This run uses the IHP SG13G2 PDK with a modified .lib file. The gates' delay, capacitance and power values were changed, so the results differ from those of the original IHP SG13G2. The other PDK files (.lef, .gds, wire RC) are unchanged.

<file path="config.mk">
export PLATFORM = ihp-sg13g2
export DESIGN_NAME = trap_seq
export DESIGN_NICKNAME = d
export VERILOG_FILES = /design/src/rtl/trap_seq_pkg.sv /design/src/rtl/trap_seq.sv
export SDC_FILE = /design/constraint.sdc
export NUM_CORES = 1
export LEC_CHECK = 0
export ABC_CLOCK_PERIOD_IN_PS = 1000
export BUFFER_PORTS_ARGS = -buffer_cell sg13g2_buf_2
export CAP_MARGIN = 10
export CORE_MARGIN = 22
export CORE_UTILIZATION = 49
export DETAILED_ROUTE_END_ITERATION = 7
export GPL_ROUTABILITY_DRIVEN = 0
export LIB_FILES = /design/modified/sg13g2_stdcell_typ_1p20V_25C.lib
export PLACE_DENSITY = 0.83
export SLEW_MARGIN = 15
export SYNTH_ARGS = -nofsm -noshare
export SYNTH_HDL_FRONTEND = slang
export SYNTH_SLANG_ARGS = --single-unit
</file>
<file path="constraint.sdc">
create_clock -name clk -period 1 [get_ports clk]
set_clock_uncertainty 0.2 [all_clocks]
set_input_delay 0.2 -clock clk [delete_from_list [all_inputs] [get_ports clk]]
set_output_delay 0.2 -clock clk [all_outputs]
set_load 0.005 [all_outputs]
</file>
<file path="src/rtl/trap_seq_pkg.sv">
// Shared CSR defines for the trap sequencer: CSR addresses, cause codes,
// mstatus field positions, sequencer state encoding and mstatus rewrite helpers.
package trap_seq_pkg;

   localparam logic [11:0] ADDR_MSTATUS = 12'h300;
   localparam logic [11:0] ADDR_MIE     = 12'h304;
   localparam logic [11:0] ADDR_MTVEC   = 12'h305;
   localparam logic [11:0] ADDR_MEPC    = 12'h341;
   localparam logic [11:0] ADDR_MCAUSE  = 12'h342;
   localparam logic [11:0] ADDR_MIP     = 12'h344;

   localparam logic [63:0] CAUSE_MTIMER = 64'h8000_0000_0000_0007;
   localparam logic [63:0] CAUSE_ECALL  = 64'd11;

   localparam int MSTATUS_MIE    = 3;
   localparam int MSTATUS_MPIE   = 7;
   localparam int MSTATUS_MPP_LO = 11;
   localparam int MSTATUS_MPP_HI = 12;

   typedef enum logic [2:0] {
      ST_IDLE      = 3'd0,
      ST_W_MEPC    = 3'd1,
      ST_W_MCAUSE  = 3'd2,
      ST_W_MSTATUS = 3'd3,
      ST_R_MSTATUS = 3'd4,
      ST_REDIRECT  = 3'd5
   } trap_state_e;

   // Trap entry: stash MIE into MPIE, disable interrupts, record M-mode as previous.
   function automatic logic [63:0] trap_entry_mstatus(input logic [63:0] m);
      logic [63:0] r;
      r = m;
      r[MSTATUS_MPIE] = m[MSTATUS_MIE];
      r[MSTATUS_MIE]  = 1'b0;
      r[MSTATUS_MPP_HI:MSTATUS_MPP_LO] = 2'b11;
      return r;
   endfunction

   // MRET: restore MIE from MPIE, set MPIE, previous mode stays M.
   function automatic logic [63:0] mret_mstatus(input logic [63:0] m);
      logic [63:0] r;
      r = m;
      r[MSTATUS_MIE]  = m[MSTATUS_MPIE];
      r[MSTATUS_MPIE] = 1'b1;
      r[MSTATUS_MPP_HI:MSTATUS_MPP_LO] = 2'b11;
      return r;
   endfunction

endpackage

</file>
<file path="src/rtl/trap_seq.sv">
// Machine-mode trap/MRET sequencer: accepts a timer interrupt, ECALL or MRET at
// retire, writes MEPC/MCAUSE/MSTATUS through the CSR file's side port, then redirects fetch.
//
// state        | meaning
// -------------+------------------------------------------------------------
// ST_IDLE      | waiting for a retiring event; only state where one is accepted
// ST_W_MEPC    | writing latched PC (word aligned) to MEPC
// ST_W_MCAUSE  | writing latched cause to MCAUSE
// ST_W_MSTATUS | writing trap-entry MSTATUS
// ST_R_MSTATUS | writing MRET-return MSTATUS
// ST_REDIRECT  | one-cycle fetch redirect to mtvec (trap) or mepc (mret)
module trap_seq
   import trap_seq_pkg::*;
(
   input  logic        clk,
   input  logic        rst,
   input  logic        instr_valid_i,
   input  logic [63:0] pc_i,
   input  logic        ecall_i,
   input  logic        mret_i,
   input  logic        global_int_en_i,
   input  logic        mtime_int_en_i,
   input  logic        mtime_int_pend_i,
   input  logic [63:0] mtvec_i,
   input  logic [63:0] mepc_i,
   input  logic [63:0] mstatus_i,
   input  logic        cpu_csr_wen_i,
   output logic        csr_wen_o,
   output logic [11:0] csr_waddr_o,
   output logic [63:0] csr_wdata_o,
   output logic        trap_take_o,
   output logic        busy_o,
   output logic        redirect_valid_o,
   output logic [63:0] redirect_pc_o
);

   trap_state_e state_q, state_d;

   logic [63:0] pc_q;
   logic [63:0] cause_q;
   logic [63:0] mstatus_q;
   logic        is_mret_q;

   logic        int_req;
   logic        accept_int;
   logic        accept_ecall;
   logic        accept_mret;
   logic        accept;
   logic [63:0] cause_d;

   // Direct mode only; the vector mode bits are ignored.
   logic unused_mtvec_mode;
   assign unused_mtvec_mode = ^mtvec_i[1:0];

   always_comb begin
      int_req      = global_int_en_i & mtime_int_en_i & mtime_int_pend_i;
      accept_int   = 1'b0;
      accept_ecall = 1'b0;
      accept_mret  = 1'b0;
      if ((state_q == ST_IDLE) && instr_valid_i && !rst) begin
         if (int_req) begin
            accept_int = 1'b1;
         end else if (ecall_i) begin
            accept_ecall = 1'b1;
         end else if (mret_i) begin
            accept_mret = 1'b1;
         end
      end
      accept  = accept_int | accept_ecall | accept_mret;
      cause_d = accept_int ? CAUSE_MTIMER : (accept_ecall ? CAUSE_ECALL : 64'd0);
   end

   always_comb begin
      state_d = state_q;
      case (state_q)
         ST_IDLE: begin
            if (accept_mret) begin
               state_d = ST_R_MSTATUS;
            end else if (accept) begin
               state_d = ST_W_MEPC;
            end
         end
         ST_W_MEPC:    if (!cpu_csr_wen_i) state_d = ST_W_MCAUSE;
         ST_W_MCAUSE:  if (!cpu_csr_wen_i) state_d = ST_W_MSTATUS;
         ST_W_MSTATUS: if (!cpu_csr_wen_i) state_d = ST_REDIRECT;
         ST_R_MSTATUS: if (!cpu_csr_wen_i) state_d = ST_REDIRECT;
         ST_REDIRECT:  state_d = ST_IDLE;
         default:      state_d = ST_IDLE;
      endcase
   end

   always_ff @(posedge clk) begin
      if (rst) begin
         state_q   <= ST_IDLE;
         pc_q      <= '0;
         cause_q   <= '0;
         mstatus_q <= '0;
         is_mret_q <= 1'b0;
      end else begin
         state_q <= state_d;
         if (accept) begin
            pc_q      <= pc_i;
            cause_q   <= cause_d;
            mstatus_q <= mstatus_i;
            is_mret_q <= accept_mret;
         end
      end
   end

   // Outputs decode from registered state only, so a held write repeats unchanged.
   always_comb begin
      csr_wen_o        = 1'b0;
      csr_waddr_o      = '0;
      csr_wdata_o      = '0;
      redirect_valid_o = 1'b0;
      redirect_pc_o    = '0;
      trap_take_o      = accept;
      busy_o           = (state_q != ST_IDLE);
      case (state_q)
         ST_W_MEPC: begin
            csr_wen_o   = 1'b1;
            csr_waddr_o = ADDR_MEPC;
            csr_wdata_o = {pc_q[63:2], 2'b00};
         end
         ST_W_MCAUSE: begin
            csr_wen_o   = 1'b1;
            csr_waddr_o = ADDR_MCAUSE;
            csr_wdata_o = cause_q;
         end
         ST_W_MSTATUS: begin
            csr_wen_o   = 1'b1;
            csr_waddr_o = ADDR_MSTATUS;
            csr_wdata_o = trap_entry_mstatus(mstatus_q);
         end
         ST_R_MSTATUS: begin
            csr_wen_o   = 1'b1;
            csr_waddr_o = ADDR_MSTATUS;
            csr_wdata_o = mret_mstatus(mstatus_q);
         end
         ST_REDIRECT: begin
            redirect_valid_o = 1'b1;
            redirect_pc_o    = is_mret_q ? mepc_i : {mtvec_i[63:2], 2'b00};
         end
         default: ;
      endcase
   end

endmodule

</file>
<file path="ihp-sg13g2_excerpts/config.mk">
# Some lines of ihp-sg13g2/config.mk
# A value set with ?= is a default, which the design's own settings replace.
export DONT_USE_CELLS += \
sg13g2_lgcp_1 \
sg13g2_sighold \
sg13g2_slgcp_1 \
sg13g2_dfrbp_2
export MIN_ROUTING_LAYER    ?= Metal2
export MAX_ROUTING_LAYER    ?= Metal5
</file>
<file path="ihp-sg13g2_excerpts/tech.lef">
# Some lines of ihp-sg13g2/lef/sg13g2_tech.lef
LAYER Metal2
  TYPE ROUTING ;
  DIRECTION VERTICAL ;
  PITCH 0.48 ;
  WIDTH 0.20 ;
END Metal2
LAYER Metal3
  TYPE ROUTING ;
  DIRECTION HORIZONTAL ;
  PITCH 0.42 ;
  WIDTH 0.20 ;
END Metal3
LAYER Metal4
  TYPE ROUTING ;
  DIRECTION VERTICAL ;
  PITCH 0.48 ;
  WIDTH 0.20 ;
END Metal4
LAYER Metal5
  TYPE ROUTING ;
  DIRECTION HORIZONTAL ;
  PITCH 0.42 ;
  WIDTH 0.20 ;
END Metal5
# Some lines of ihp-sg13g2/lef/sg13g2_stdcell.lef
SITE CoreSite
  CLASS CORE ;
  SIZE 0.48 BY 3.78 ;
END CoreSite
</file>
<file path="ihp-sg13g2_excerpts/setRC.tcl">
# Some lines of ihp-sg13g2/setRC.tcl
# Resistance in kohm and capacitance in pF, per um of wire. Final timing uses extracted values instead.
set_layer_rc -layer Metal2 -resistance 2.53519E-03 -capacitance 1.69121E-04
set_layer_rc -layer Metal3 -resistance 1.54329E-03 -capacitance 1.82832E-04
set_layer_rc -layer Metal4 -resistance 6.31424E-04 -capacitance 1.66454E-04
set_layer_rc -layer Metal5 -resistance 6.84051E-04 -capacitance 8.57431E-05
set_wire_rc -signal -resistance 2.07259E-03 -capacitance 1.73072E-04
set_wire_rc -clock -resistance 2.48603E-03 -capacitance 1.44812E-04
</file>
<file path="ihp-sg13g2_excerpts/modified/cells.lib">
/* modified .lib: these are not the original PDK's values */
/* An excerpt, not the whole library; the values are the modified ones that the flow read. It holds,
   for a selection of cell families, the type with the most instances after synthesis of the first
   run. Some cells of the worst setup path after synthesis of the first run are included. Some of
   that path's arcs have their delay table, with only the index points near the path's slews and
   loads. Of an arc's conditions, only those that set its delay on the path are kept. The other
   tables are samples, cut to their first index points. Other cells, attributes and tables are
   omitted. */
/* /design/modified/sg13g2_stdcell_typ_1p20V_25C.lib (modified) */
library (sg13g2_stdcell_typ_1p20V_25C) {
  delay_model : table_lookup;
  capacitive_load_unit (1,pf);
  leakage_power_unit : "1pW";
  time_unit : "1ns";
  voltage_unit : "1V";
  nom_voltage : 1.2;
  power_lut_template (POWER_7x7ds1) {
    variable_1 : input_transition_time;
    variable_2 : total_output_net_capacitance;
  }
  lu_table_template (TIMING_DELAY_7x7ds1) {
    variable_1 : input_net_transition;
    variable_2 : total_output_net_capacitance;
  }
  power_lut_template (passive_POWER_7x1ds1) {
    variable_1 : input_transition_time;
  }
  cell (sg13g2_a21oi_1) {
    area : 9.072;
    cell_leakage_power : 92.7264;
    pin (Y) {
      direction : "output";
      function : "!((A1*A2)+B1)";
      max_capacitance : 0.3;
      internal_power () {
        related_pin : "B1";
        rise_power (POWER_7x7ds1) {
          index_1 ("0.0186, 0.0966, 0.174");
          index_2 ("0.001, 0.0234");
          values ( \
            "0.00141106, 0.0016926", \
            "0.00137366, 0.00153601", \
            "0.00147055, 0.00148784" \
          );
        }
      }
    }
    pin (A1) {
      direction : "input";
      capacitance : 0.00325503;
    }
    pin (A2) {
      direction : "input";
      capacitance : 0.00329345;
    }
    pin (B1) {
      direction : "input";
      capacitance : 0.00310855;
    }
  }
  cell (sg13g2_a221oi_1) {
    area : 14.5152;
    pin (Y) {
      direction : "output";
      function : "!((A1*A2)+(B1*B2)+C1)";
      max_capacitance : 0.3;
      timing () {
        related_pin : "B1";
        timing_sense : negative_unate;
        timing_type : combinational;
        when : "(A1 * !A2 * B2 * !C1)";
        cell_rise (TIMING_DELAY_7x7ds1) {
          index_1 ("0.0186, 0.0966");
          index_2 ("0.001, 0.0234");
          values ( \
            "0.0582157, 0.180702", \
            "0.074484, 0.19883" \
          );
        }
      }
    }
    pin (A1) {
      direction : "input";
      capacitance : 0.00320387;
    }
    pin (A2) {
      direction : "input";
      capacitance : 0.00324267;
    }
    pin (B1) {
      direction : "input";
      capacitance : 0.00315849;
    }
    pin (B2) {
      direction : "input";
      capacitance : 0.00326224;
    }
    pin (C1) {
      direction : "input";
      capacitance : 0.00308437;
    }
  }
  cell (sg13g2_and3_1) {
    area : 12.7008;
    cell_leakage_power : 57.1982;
    pin (X) {
      direction : "output";
      function : "(A*B*C)";
      max_capacitance : 0.3;
      timing () {
        related_pin : "A";
        timing_sense : positive_unate;
        timing_type : combinational;
        cell_rise (TIMING_DELAY_7x7ds1) {
          index_1 ("0.0186, 0.0966, 0.174");
          index_2 ("0.001, 0.0234");
          values ( \
            "0.0557382, 0.102615", \
            "0.075454, 0.122647", \
            "0.0898064, 0.137951" \
          );
        }
      }
    }
    pin (A) {
      direction : "input";
      capacitance : 0.00228215;
    }
    pin (B) {
      direction : "input";
      capacitance : 0.00226297;
    }
    pin (C) {
      direction : "input";
      capacitance : 0.00227023;
    }
  }
  cell (sg13g2_buf_1) {
    area : 7.2576;
    cell_leakage_power : 52.9522;
    pin (X) {
      direction : "output";
      function : "A";
      max_capacitance : 0.3;
      timing () {
        related_pin : "A";
        timing_sense : positive_unate;
        timing_type : combinational;
        cell_fall (TIMING_DELAY_7x7ds1) {
          index_1 ("0.0186, 0.0966");
          index_2 ("0.001, 0.0234");
          values ( \
            "0.0274031, 0.0561033", \
            "0.0444503, 0.0739107" \
          );
        }
      }
    }
    pin (A) {
      direction : "input";
      capacitance : 0.00233129;
    }
  }
  cell (sg13g2_dfrbpq_1) {
    area : 48.9888;
    cell_leakage_power : 352.256;
    pin (Q) {
      direction : "output";
      function : "IQ";
      max_capacitance : 0.3;
      timing () {
        related_pin : "CLK";
        timing_sense : non_unate;
        timing_type : rising_edge;
        cell_rise (TIMING_DELAY_7x7ds1) {
          index_1 ("0.0186, 0.0966, 0.174");
          index_2 ("0.001, 0.0234, 0.039");
          values ( \
            "0.090661, 0.128502, 0.153626", \
            "0.112452, 0.150627, 0.175818", \
            "0.12734, 0.165445, 0.190629" \
          );
        }
      }
    }
    pin (CLK) {
      direction : "input";
      capacitance : 0.00288047;
      internal_power () {
        rise_power (passive_POWER_7x1ds1) {
          index_1 ("0.0186, 0.0966, 0.174");
          values ( \
            "0.00894791, 0.00863501, 0.00865639" \
          );
        }
      }
    }
    pin (D) {
      direction : "input";
      capacitance : 0.0014764;
    }
    pin (RESET_B) {
      direction : "input";
      capacitance : 0.00529013;
    }
    ff (IQ,IQN) {
      clear : "RESET_B'";
      clocked_on : "CLK";
      next_state : "D";
    }
  }
  cell (sg13g2_inv_1) {
    area : 5.4432;
    cell_leakage_power : 28.9815;
    pin (Y) {
      direction : "output";
      function : "!(A)";
      max_capacitance : 0.3;
      timing () {
        related_pin : "A";
        timing_sense : negative_unate;
        timing_type : combinational;
        cell_rise (TIMING_DELAY_7x7ds1) {
          index_1 ("0.0186, 0.0966");
          index_2 ("0.001, 0.0234, 0.039");
          values ( \
            "0.0125445, 0.0517871, 0.0781636", \
            "0.0242984, 0.0777012, 0.105129" \
          );
        }
      }
    }
    pin (A) {
      direction : "input";
      capacitance : 0.00335492;
    }
  }
  cell (sg13g2_mux2_1) {
    area : 18.144;
    cell_leakage_power : 135.486;
    pin (X) {
      direction : "output";
      function : "(!S*A0)+(S*A1)";
      max_capacitance : 0.3;
      timing () {
        related_pin : "A1";
        timing_sense : positive_unate;
        timing_type : combinational;
        cell_fall (TIMING_DELAY_7x7ds1) {
          index_1 ("0.0186, 0.0966");
          index_2 ("0.001, 0.0234");
          values ( \
            "0.0727451, 0.128826", \
            "0.0965063, 0.153328" \
          );
        }
      }
    }
    pin (A0) {
      direction : "input";
      capacitance : 0.00219663;
    }
    pin (A1) {
      direction : "input";
      capacitance : 0.00227884;
    }
    pin (S) {
      direction : "input";
      capacitance : 0.00398974;
    }
  }
  cell (sg13g2_nand2_1) {
    area : 7.2576;
    cell_leakage_power : 51.1847;
    pin (Y) {
      direction : "output";
      function : "!(A*B)";
      max_capacitance : 0.3;
      internal_power () {
        related_pin : "B";
        rise_power (POWER_7x7ds1) {
          index_1 ("0.0186, 0.0966");
          index_2 ("0.001, 0.0234");
          values ( \
            "0.00163043, 0.00175375", \
            "0.00150292, 0.00163996" \
          );
        }
      }
    }
    pin (A) {
      direction : "input";
      capacitance : 0.00288593;
    }
    pin (B) {
      direction : "input";
      capacitance : 0.00297812;
    }
  }
  cell (sg13g2_nand2b_1) {
    area : 9.072;
    pin (Y) {
      direction : "output";
      function : "!(!A_N*B)";
      max_capacitance : 0.3;
      timing () {
        related_pin : "A_N";
        timing_sense : positive_unate;
        timing_type : combinational;
        cell_fall (TIMING_DELAY_7x7ds1) {
          index_1 ("0.0186, 0.0966");
          index_2 ("0.001, 0.0234");
          values ( \
            "0.0350842, 0.0888642", \
            "0.0531205, 0.107233" \
          );
        }
      }
    }
    pin (A_N) {
      direction : "input";
      capacitance : 0.00224218;
    }
    pin (B) {
      direction : "input";
      capacitance : 0.00302537;
    }
  }
  cell (sg13g2_nor2b_1) {
    area : 9.072;
    cell_leakage_power : 54.7084;
    pin (Y) {
      direction : "output";
      function : "!(A+!B_N)";
      max_capacitance : 0.3;
    }
    pin (A) {
      direction : "input";
      capacitance : 0.00312812;
    }
    pin (B_N) {
      direction : "input";
      capacitance : 0.00242455;
    }
  }
  cell (sg13g2_nor3_2) {
    area : 16.3296;
    pin (Y) {
      direction : "output";
      function : "!(A+B+C)";
      max_capacitance : 0.6;
      timing () {
        related_pin : "C";
        timing_sense : negative_unate;
        timing_type : combinational;
        cell_fall (TIMING_DELAY_7x7ds1) {
          index_1 ("0.0186, 0.0966");
          index_2 ("0.001, 0.0468, 0.078");
          values ( \
            "0.0190667, 0.0652838, 0.0953624", \
            "0.0377497, 0.105671, 0.138226" \
          );
        }
      }
    }
    pin (A) {
      direction : "input";
      capacitance : 0.00616287;
    }
    pin (B) {
      direction : "input";
      capacitance : 0.00615443;
    }
    pin (C) {
      direction : "input";
      capacitance : 0.00596188;
    }
  }
  cell (sg13g2_o21ai_1) {
    area : 9.072;
    cell_leakage_power : 63.32;
    pin (Y) {
      direction : "output";
      function : "!((A1+A2)*B1)";
      max_capacitance : 0.3;
      timing () {
        related_pin : "A1";
        timing_sense : negative_unate;
        timing_type : combinational;
        cell_rise (TIMING_DELAY_7x7ds1) {
          index_1 ("0.0186, 0.0966");
          index_2 ("0.001, 0.0234");
          values ( \
            "0.0528048, 0.176665", \
            "0.0753252, 0.202265" \
          );
        }
      }
    }
    pin (A1) {
      direction : "input";
      capacitance : 0.00370871;
    }
    pin (A2) {
      direction : "input";
      capacitance : 0.00367466;
    }
    pin (B1) {
      direction : "input";
      capacitance : 0.00353059;
    }
  }
  cell (sg13g2_or2_1) {
    area : 9.072;
    cell_leakage_power : 49.4048;
    pin (X) {
      direction : "output";
      function : "(A+B)";
      max_capacitance : 0.3;
      timing () {
        related_pin : "A";
        timing_sense : positive_unate;
        timing_type : combinational;
        cell_rise (TIMING_DELAY_7x7ds1) {
          index_1 ("0.0186, 0.0966");
          index_2 ("0.001, 0.0234, 0.039");
          values ( \
            "0.0310017, 0.0672876, 0.0911757", \
            "0.0514417, 0.0880154, 0.111933" \
          );
        }
      }
    }
    pin (A) {
      direction : "input";
      capacitance : 0.002765;
    }
    pin (B) {
      direction : "input";
      capacitance : 0.00257277;
    }
  }
  cell (sg13g2_tiehi) {
    area : 7.2576;
    cell_leakage_power : 42.9689;
    pin (L_HI) {
      direction : "output";
      function : "1";
    }
  }
}
</file>
The following results are with the modified .lib, not the original.
### Cells and area after synthesis of the first run, for the excerpt's cell types

Cells by type
* nand2_1: count 222, total area 1611.2 sq um
* a21oi_1: count 150, total area 1360.8 sq um
* dfrbpq_1: count 131, total area 6417.5 sq um
* nor2b_1: count 66, total area 598.8 sq um
* inv_1: count 60, total area 326.6 sq um
* buf_1: count 58, total area 420.9 sq um
* o21ai_1: count 10, total area 90.7 sq um
* and3_1: count 5, total area 63.5 sq um
* nor3_2: count 2, total area 32.7 sq um
* nand2b_1: count 2, total area 18.1 sq um
* or2_1: count 2, total area 18.1 sq um
* mux2_1: count 1, total area 18.1 sq um
* a221oi_1: count 1, total area 14.5 sq um
* tiehi: count 1, total area 7.3 sq um
* types not in the excerpt (19): count 256, total area 3045.9 sq um
* total: count 967, total area 14044.8 sq um

### Cell delays on the worst setup path before layout of the first run

No wires, ideal clock.

* path type: input to register
* arrival at the input port: 0.2000 ns

Arcs
* buf_1: arc A->X, transitions fall->fall, slew at the input 0.0000 ns, load 0.0101 pF, cell delay 0.0349 ns
* nand2b_1: arc A_N->Y, transitions fall->fall, slew at the input 0.0210 ns, load 0.0081 pF, cell delay 0.0527 ns
* mux2_1: arc A1->X, transitions fall->fall, slew at the input 0.0341 ns, load 0.0032 pF, cell delay 0.0829 ns
* a221oi_1: arc B1->Y, transitions fall->rise, slew at the input 0.0270 ns, load 0.0163 pF, cell delay 0.1437 ns
* nor2b_1: arc B_N->Y, transitions rise->rise, slew at the input 0.1642 ns, load 0.0062 pF, cell delay 0.1344 ns
* nor3_2: arc C->Y, transitions rise->fall, slew at the input 0.0614 ns, load 0.0015 pF, cell delay 0.0299 ns

* data arrival time: 0.6786 ns
* data required time: 0.7306 ns
* slack: 0.0520 ns

The following results are with the modified .lib, not the original.
==> results.yml, run 1 <==
clock_network:
  cts_max_level: 5
  clock_sinks: 131
  cts_buffers: 49
  cts_max_path_buffers: 3
  cts_root_buf: "buf_8"
place:
  port_buffers: 395
  dpl.hpwl_um: 35900
  dp_slack_ns: -0.0721
grt:
  grt_max_degree: 17
logic_synthesis:
  synth_warnings: 1
  synth_cells: 967
  synth.distinct_cells: 33
  ys_ff_latch: 131
  ys_seq_area_share_pct: 45.7
  avgSynthCellArea_sq_um: 14.5
  syn-cell-area_sq_um: 14000
run_status:
  error_line: "[ERROR DPL-0038] Utilization greater than 100%, impossible to legalize"
  status: "did not finish"
  failing_step: "5_1_grt"
floorplanning:
  die_y_um: 213
  ios: 409
  die_w_um: 213
  start_util_pct: 50.0
  fp-row-count: 44
timing:
  worst_endpoint_kind: "output port"
  crit_endpoint: "csr_wdata_o[32]"
per-stage QoR:
stage,instances,area (sq um)
4_1_cts,1898,25900
3_5_place_dp,1549,18800
3_3_place_gp,1548,18800
2_1_floorplan,1103,15000
synthesized netlist by cell type (all sizes together):
master,count,share of area [%]
a221oi,1,0.10
o21ai,10,0.65
tielo,1,0.052
nor3,3,0.30
and3,5,0.45
inv,62,2.6
nor2,68,3.6
a21o,2,0.18
tiehi,1,0.052
a22oi,60,4.6
mux2,1,0.13
nand2,262,15
nor2b,67,4.4
dfrbpq,131,46
a21oi,190,14
nand3,5,0.32
and2,2,0.13
buf,90,7.9
or2,2,0.13
nand4,1,0.078
nand2b,3,0.23
cells by family after synthesis:
| kind of cell | share of synthesized area, % |
|---|---|
| and+or+nand+nor | 24.1 |
| other | 0.103 |
| buffers and inverters | 10.6 |
| AOI/OAI and AO/OA | 19.4 |
| muxes | 0.129 |
| DFF | 45.7 |
repair_timing:
item / 4_1_cts
hold buffers: 257
setup buffers: 40
endpoints found under the setup margin: 179
endpoints found under the hold margin: 130
pin swaps: 83
gates resized for setup: 155
==> run 2, diff against run 1 <==
CORE_UTILIZATION = 40   (was 49)
PLACE_DENSITY = not set   (was 0.83)
PLACE_DENSITY_LB_ADDON = 0.15   (was not set)
The following results are with the modified .lib, not the original.
==> results.yml, run 2 <==
run_status:
  status: "finished with violations"
  violations: "max-fanout violations, negative setup slack"
final_layout:
  stdcell_area_sq_um: 27200
  top_regs: "mstatus_q: 62 flops, pc_q: 62 flops"
  fin_nets: 2161
  final_common_cell: "buf_2"
  mostFrequentLayoutCells: "buf_2, dlygate4sd3_1, nand2_1"
  fin_util_pct: 78.3
  area_delta_synth_final_pct: 93.3
  antenna_cells: 0
  final_layout_size_suffix_gt1_share_pct: 43.0
timing:
  tns_ns: -10.24
  setup_ws_ns: -0.106
  finalSetupViolCount: 135
  period_minus_slack_ns: 1.11
  hold_viol: 0
  worstMarginPinSlew_ns: 0.127
  slew_headroom_pct: 94.9
  drv_fanout: 1
  period_share_pct: 111
  fmax_mhz: 905
  rsz0062_at_grt: "true"
  slew_violations: 0
detailed_routing:
  drt-metal2-wl_um: 28200
  wl_metal4_um: 2120
  drt_iter0_drc: 609
  antenna_left: 0
  vias_per_cell: 5.25
  wl_metal3_um: 23900
  routed-via-count: 9963
  drc: 0
  routed_wl_um: 54200
  wl_per_cell_um: 28.6
  drt_first_pass_iters: 4
power_and_ir_drop:
  peakVddDrop_uv: 12900
  p_per_area_nw_per_um2: 591
  p_seq_share_pct: 39.3
  p_int_uw: 11900
  pwr-share-comb_pct: 24.5
  p_leak_uw: 0.489
  p_clk_share_pct: 36.2
  switchingPower_uw: 4110
  sw_frac_of_total_pct: 25.6
clock_network:
  cts_root_buf: "buf_8"
  clkTransAtPathRegs_ns: 0.01
  cts_buffers: 49
  clk_latency_ns: 0.18
  cts_tree: "built"
  clock_sinks: 131
  cts_max_path_buffers: 3
  cts_max_level: 5
place:
  dpl.hpwl_um: 37100
  port_buffers: 395
  placed_cell_area_sq_um: 18800
setup_path:
  crit_arrival_ns: 0.71
  crit_type: "flip-flop to primary output"
  worstPathMaxFanout: 8
  cp.required_ns: 0.60
  cp-start-kind: "flip-flop"
  path_cells: "nor2b_2 -> and2_2 -> buf_2 -> buf_8 -> a22oi_1 -> inv_1 -> buf_2"
  cp-end-kind: "primary output"
  max_stage_delay_ns: 0.12
  crit_slowest_cell: "dfrbpq_2"
  cp_common_cell: "buf_2"
logic_synthesis:
  synth.distinct_cells: 33
  avgSynthCellArea_sq_um: 14.5
  yosys.area.top_type_share_pct: 45.7
  synth-main-ff-cell: "dfrbpq_1"
  yosysMostFrequentCell: "nand2_1"
  synth_area_leader_cell: "dfrbpq_1"
  ys_top_cells_by_area: "dfrbpq_1, nand2_1, a21oi_1, a22oi_1, nor2b_1"
  synth_cells: 967
  synthTopCellsByCount: "nand2_1, a21oi_1, dfrbpq_1"
  ys_seq_area_share_pct: 45.7
  synth_warnings: 1
  ys_ff_latch: 131
  syn-cell-area_sq_um: 14000
floorplanning:
  start_util_pct: 40.5
  fp-row-count: 49
  dieArea_sq_um: 53500
  die_y_um: 231
  tapCellCount: 0
  die_w_um: 231
  ios: 409
  fp.coreArea_sq_um: 34700
grt:
  grt_usage_pct: 12.4
  grt_pass1_vias: 10035
  antenna_found_initial: 0
  grt-ovfl-total: 0
  grt_pass1_wl_um: 75800
  grt_max_degree: 17
worst_hold_path:
  hold_class: "primary input to flip-flop"
job:
  drv_cap: 0
[run 2: cell counts after synthesis]
No cell type changed its count.
[run 2: worst max-delay path: cells and delay by family, from the launching register on]
family,cells,cell delay (ns)
simple gates,2,0.19
buf+inv,4,0.16
flops,1,0.12
compound gates,1,0.05
[run 2: area by class of cell]
cell class | instances | area, sq um
sequential | 131 | 6420
timing repair buffer | 832 | 11000
clock inverter | 3 | 16.3
fill | 1374 | 7520
inverter | 62 | 381
tie | 138 | 1000
clock buffer | 49 | 1500
multi-input combinational | 682 | 6780
[run 2: final timing paths]
path,from,to,slack [ns],cells after the start
max,state_q[0],csr_wdata_o[39],-0.11,7
min,mtime_int_en_i,cause_q[3],0.0003,4
max reg2reg,state_q[0],pc_q[56],0,14
min reg2reg,state_q[1],state_q[0],0.05,3
[run 2: power by group through the flow]
stage	clock network, uW	logic [uW]	registers (uW)
floorplan	0	1420	6280
global placement	0	2230	6320
detailed placement	0	2270	6330
CTS	5820	3350	6290
global route	6100	4240	6330
finish	5800	3930	6310
[run 2: kinds of logic after synthesis]
| logic type | after synthesis | synth area share (%) |
|---|---|---|
| compound gates | 263 | 19.4 |
| mux | 1 | 0.129 |
| other cells | 2 | 0.103 |
| flops | 131 | 45.7 |
| simple gates | 418 | 24.1 |
| buf+inv | 152 | 10.6 |
[run 2: layer usage]
layer   vias up  track usage [%]  share of wire [%]
Metal5        -                0              0.052
Metal2     4701             30.9                 52
Metal4        4            0.253                3.9
Metal3      279             19.9                 44
Metal1     4979                -                  -
[run 2: repair_timing]
item,CTS,global route
setup buffers,30,27
endpoints found under the hold margin,129,1
resized for setup,171,186
pin swaps,66,136
hold buffers,257,1
setup endpoints to repair,135,254
[run 2: metrics by stage]
stage	cells	total power, uW	hold slack, ns	setup WS, ns
after global placement	1547	8550	-0.0407	-0.00138
after CTS	1888	15500	0.00817	-0.104
after global routing	1897	16700	0.00287	-0.173
after detailed placement	1549	8600	-0.0380	-0.0321
after floorplan	1103	7700	-0.0473	0.0520
final	1897	16000	0.000318	-0.106
Power figures use the tool's default switching activity.
==> run 3, diff against run 2 <==
CELL_PAD_IN_SITES_DETAIL_PLACEMENT = 1   (was not set)
CELL_PAD_IN_SITES_GLOBAL_PLACEMENT = 1   (was not set)
CORE_UTILIZATION = 36   (was 40)
The following results are with the modified .lib, not the original.
==> results.yml, run 3 (synthesized netlist as in run 2, its figures left out) <==
floorplanning:
  fp-row-count: 52
  die_w_um: 242
  fp.coreArea_sq_um: 38800
  die_y_um: 242
  start_util_pct: 36.2
  tapCellCount: 0
  ios: 409
  dieArea_sq_um: 58300
detailed_routing:
  routed_wl_um: 72000
  vias_per_cell: 5.76
  wl_per_cell_um: 37.5
  wl_metal3_um: 29200
  drc: 0
  drt_iter0_drc: 914
  drt-metal2-wl_um: 38600
  routed-via-count: 11053
  drt_first_pass_iters: 4
  antenna_left: 0
  top_layer_used: "Metal5"
  wl_metal4_um: 4210
setup_path:
  cp_common_cell: "buf_8"
  r2r-start: "state_q[0]"
  rr_worst_depth: 17
  cp-start-kind: "flip-flop"
  crit_arrival_ns: 0.77
  cp.required_ns: 0.60
  worstPathMaxFanout: 8
  rrSetupSlack_ns: -0.14
  cp_top_family: "simple AND/OR/NAND/NOR gates"
  crit_type: "flip-flop to primary output"
  max_stage_delay_ns: 0.12
  critPathBufInv: 4
  crit_path_end: "csr_wdata_o[40]"
  r2r-end: "pc_q[51]"
  startpoint: "state_q[0]"
  critical_path_depth: 7
  cp-end-kind: "primary output"
  path_cells: "nor2b_2 -> and2_2 -> buf_8 -> buf_8 -> a22oi_1 -> inv_1 -> buf_2"
  crit_slowest_cell: "dfrbpq_2"
final_layout:
  fin_util_pct: 72.5
  fin_nets: 2183
  final_common_cell: "buf_2"
  top_regs: "mstatus_q: 62 flops, pc_q: 62 flops"
  mostFrequentLayoutCells: "buf_2, dlygate4sd3_1, nand2_2"
  final_layout_size_suffix_gt1_share_pct: 45.5
  stdcell_area_sq_um: 28100
  area_delta_synth_final_pct: 100
  fill_cells: 2450
grt:
  antenna_found_initial: 1
  grt_pass1_vias: 10759
  grt_usage_pct: 13.8
  grt-ovfl-total: 0
  grt_max_degree: 17
  grt_pass1_wl_um: 89500
timing:
  tns_ns: -25.92
  rsz0062_at_grt: "true"
  drv_fanout: 1
  worstMarginPinSlew_ns: 0.151
  fmax_mhz: 853
  hold_viol: 0
  setup_ws_ns: -0.172
  finalSetupViolCount: 262
  period_minus_slack_ns: 1.17
  slew_violations: 0
  period_share_pct: 117
  slew_headroom_pct: 94.0
power_and_ir_drop:
  power.total_uw: 17000
  p_per_area_nw_per_um2: 604
  peakVddDrop_uv: 14300
  p_leak_uw: 0.455
clock_network:
  cts_buffers: 49
  clkTransAtPathRegs_ns: 0.01
  cts_max_level: 5
  cts_tree: "built"
  cts_max_path_buffers: 3
  cts_root_buf: "buf_8"
  clk_latency_ns: 0.18
  clock_sinks: 131
place:
  port_buffers: 395
  dp_slack_ns: -0.102
  dpl.hpwl_um: 40200
  placed_cell_area_sq_um: 19000
worst_hold_path:
  whs_path_depth: 4
  hold_class: "primary input to flip-flop"
run_status:
  status: "finished with violations"
  violations: "max-fanout violations, negative setup slack"
job:
  drv_cap: 0
==> run 3: changes by cell type in the layout (fill, tap and decap cells not counted), moves of 3 or more <==
cell	previous run	this run
a21oi_2	70	83
nand2_2	109	135
nand2_1	153	127
buf_16	40	56
a21oi_1	120	107
buf_4	3	11
buf_1	67	70
buf_2	421	417
==> run 3: final cells by class <==
| cell class | count | area, sq um | share of cell area, % |
|---|---|---|---|
| clock inverters | 3 | 16.3 | 0.0581 |
| clock buffers | 49 | 1500 | 5.35 |
| flip-flops and latches | 131 | 6420 | 22.8 |
| multi-input cells | 682 | 6950 | 24.7 |
| tie cells | 138 | 1000 | 3.56 |
| diodes | 1 | 5.44 | 0.0194 |
| inverters | 62 | 376 | 1.34 |
| repair buffers | 854 | 11900 | 42.1 |
==> run 3: routing by layer <==
layer / vias to the layer above / GRT usage [%]
Metal5: - / 0
Metal4: 6 / 0.105
Metal3: 459 / 20.4
Metal2: 5561 / 36.3
Metal1: 5027 / -
==> run 3: worst min-delay path by stage <==
stage	to	slack (ns)	start
after floorplan	cause_q[3]	-0.05	cause_q[3]
after global placement	mstatus_q[23]	-0.04	mstatus_q[23]
after detailed placement	mstatus_q[20]	-0.04	mstatus_q[20]
after CTS	is_mret_q	0.0006	ecall_i
after global routing	is_mret_q	0.03	ecall_i
final	is_mret_q	0.04	ecall_i
==> run 3: through the flow <==
step | hold slack, ns | cells
floorplan | -0.0473 | 1103
global placement | -0.0401 | 1552
detailed placement | -0.0379 | 1554
CTS | 0.000563 | 1901
global route | 0.0345 | 1920
finish | 0.0416 | 1920
==> run 3: timing repair <==
action                                  CTS  global route
endpoints found under the setup margin  142           263
setup buffers                            40            33
pin swaps                               128           103
hold buffers                            257             0
resized for setup                       167           266
hold endpoints to repair                130             0
==> run 3: report_power, final <==
part / switching [uW] / internal (uW)
Clock: 2270 / 3750
Sequential: 160 / 6180
Combinational: 2320 / 2310
==> run 3: worst min-delay path, stage by stage <==
cell and delay (ns):
buf_2 0.04, nand2b_1 0.06, and2_1 0.07, nor2_1 0.03
==> run 4, diff against run 3 <==
ABC_CLOCK_PERIOD_IN_PS = 1010   (was 1000)
CORE_UTILIZATION = 33   (was 36)
PLACE_DENSITY = 0.77   (was not set)
PLACE_DENSITY_LB_ADDON = not set   (was 0.15)
clock period = 1.01 ns   (was 1 ns; I/O delays follow)
The following results are with the modified .lib, not the original.
==> results.yml, run 4 (synthesized netlist as in run 2, its figures left out) <==
detailed_routing:
  top_layer_used: "Metal5"
  drt_iter0_drc: 892
  drt_first_pass_iters: 5
  vias_per_cell: 5.66
  drt-metal2-wl_um: 37400
  wl_metal4_um: 3500
  routed_wl_um: 69400
  routed-via-count: 10964
  wl_per_cell_um: 35.8
  drc: 0
  wl_metal3_um: 28300
  antenna_left: 0
clock_network:
  cts_tree: "built"
  clock_sinks: 131
  cts_buffers: 49
  clk_latency_ns: 0.18
  cts_max_path_buffers: 3
  cts_root_buf: "buf_8"
  clkTransAtPathRegs_ns: 0.01
  cts_max_level: 5
final_layout:
  final_common_cell: "buf_2"
  stdcell_area_sq_um: 27000
  fin_util_pct: 64.1
  mostFrequentLayoutCells: "buf_2, dlygate4sd3_1, nand2_1"
  antenna_cells: 0
  area_delta_synth_final_pct: 91.9
  fin_nets: 2200
  final_layout_size_suffix_gt1_share_pct: 38.2
  top_regs: "mstatus_q: 62 flops, pc_q: 62 flops"
place:
  port_buffers: 395
  dpl.hpwl_um: 40600
  dp_slack_ns: -0.0446
  placed_cell_area_sq_um: 19000
run_status:
  violations: "max-fanout violations, negative setup slack"
  status: "finished with violations"
setup_path:
  cp-start-kind: "flip-flop"
  crit_arrival_ns: 0.79
  cp-end-kind: "primary output"
  worstPathMaxFanout: 8
  path_cells: "nor2_2 -> nand2_2 -> o21ai_1 -> buf_4 -> buf_16 -> buf_16 -> a22oi_1 -> inv_1 -> buf_2"
  max_stage_delay_ns: 0.12
  critical_path_depth: 9
  rr_worst_depth: 20
  cp.required_ns: 0.61
  cp_common_cell: "buf_16"
  cp_top_family: "buffers and inverters"
  crit_type: "flip-flop to primary output"
  critPathBufInv: 5
  crit_slowest_cell: "dfrbpq_2"
grt:
  grt_usage_pct: 13.3
  antenna_found_initial: 0
  grt_pass1_vias: 10918
  grt_max_degree: 17
  grt_pass1_wl_um: 91700
  grt-ovfl-total: 0
timing:
  tns_ns: -17.05
  hold_viol: 0
  period_share_pct: 118
  finalSetupViolCount: 135
  drv_fanout: 1
  period_minus_slack_ns: 1.20
  slew_violations: 0
  setup_ws_ns: -0.187
  fmax_mhz: 836
  slew_headroom_pct: 94.8
  worstMarginPinSlew_ns: 0.131
  hold_ws_ns: 0.0175
  rsz0062_at_grt: "true"
floorplanning:
  die_w_um: 250
  tapCellCount: 0
  fp-row-count: 54
  dieArea_sq_um: 62700
  ios: 409
  start_util_pct: 33.4
  fp.coreArea_sq_um: 42000
  die_y_um: 250
power_and_ir_drop:
  sw_frac_of_total_pct: 27.5
  peakVddDrop_uv: 10700
  switchingPower_uw: 4470
  pwr-share-comb_pct: 25.1
  p_int_uw: 11800
  p_per_area_nw_per_um2: 602
  p_seq_share_pct: 38.6
  p_clk_share_pct: 36.3
  p_leak_uw: 0.647
job:
  drv_cap: 0
worst_hold_path:
  whs_path_depth: 4
  hold_class: "primary input to flip-flop"
==> run 4: what timing repair did <==
item / in CTS / in global routing
gates resized for setup: 166 / 102
setup buffers: 46 / 29
hold buffers: 256 / 2
pin swaps: 95 / 59
endpoints found under the hold margin: 129 / 1
setup endpoints to repair: 134 / 253
==> run 4: worst reg2reg max path, stage delays in order (launching register included) <==
cell and delay [ns]:
dfrbpq_2 0.11, inv_2 0.03, nand2_2 0.02, buf_2 0.04, buf_8 0.03, buf_1 0.03
buf_1 0.04, buf_1 0.04, buf_1 0.03, buf_1 0.04, buf_1 0.04, buf_1 0.04
buf_2 0.04, buf_1 0.04, buf_1 0.04, buf_1 0.03, buf_1 0.03, buf_1 0.03
buf_1 0.04, nand3_1 0.04, nor2b_2 0.08
==> run 4: per-stage QoR <==
stage / instances / total power, uW
after floorplan: 1103 / 7630
after global routing: 1936 / 16800
after global placement: 1568 / 8570
final: 1936 / 16200
after detailed placement: 1570 / 8660
after CTS: 1924 / 15400
==> run 4: layout make-up <==
type                       instances  area, sq um
fill                            2805        15100
timing repair buffer             871        11200
multi-input combinational        682         6460
sequential                       131         6420
clock buffer                      49         1500
tie                              138         1000
inverter                          62          383
clock inverter                     3         16.3
==> run 4: worst paths after layout <==
path | start | end | slack (ns)
worst max-delay path | state_q[1] | csr_wdata_o[43] | -0.19
worst min register to register | state_q[2] | state_q[2] | 0.07
worst min-delay path | rst | cause_q[2] | 0.02
worst max register to register | state_q[2] | state_q[0] | -0.12
==> run 4: metal layers <==
layer	GRT usage, %	up-vias
Metal5	0.128	-
Metal4	0.789	10
Metal3	19.4	412
Metal2	34.6	5480
Metal1	-	5062
==> run 4: power by group through the flow <==
| stage | combinational [uW] | clock [uW] | sequential [uW] |
|---|---|---|---|
| finish | 4080 | 5890 | 6260 |
| global route | 4350 | 6160 | 6280 |
| CTS | 3420 | 5780 | 6230 |
| detailed placement | 2380 | 0 | 6280 |
| global placement | 2310 | 0 | 6260 |
| floorplan | 1410 | 0 | 6220 |
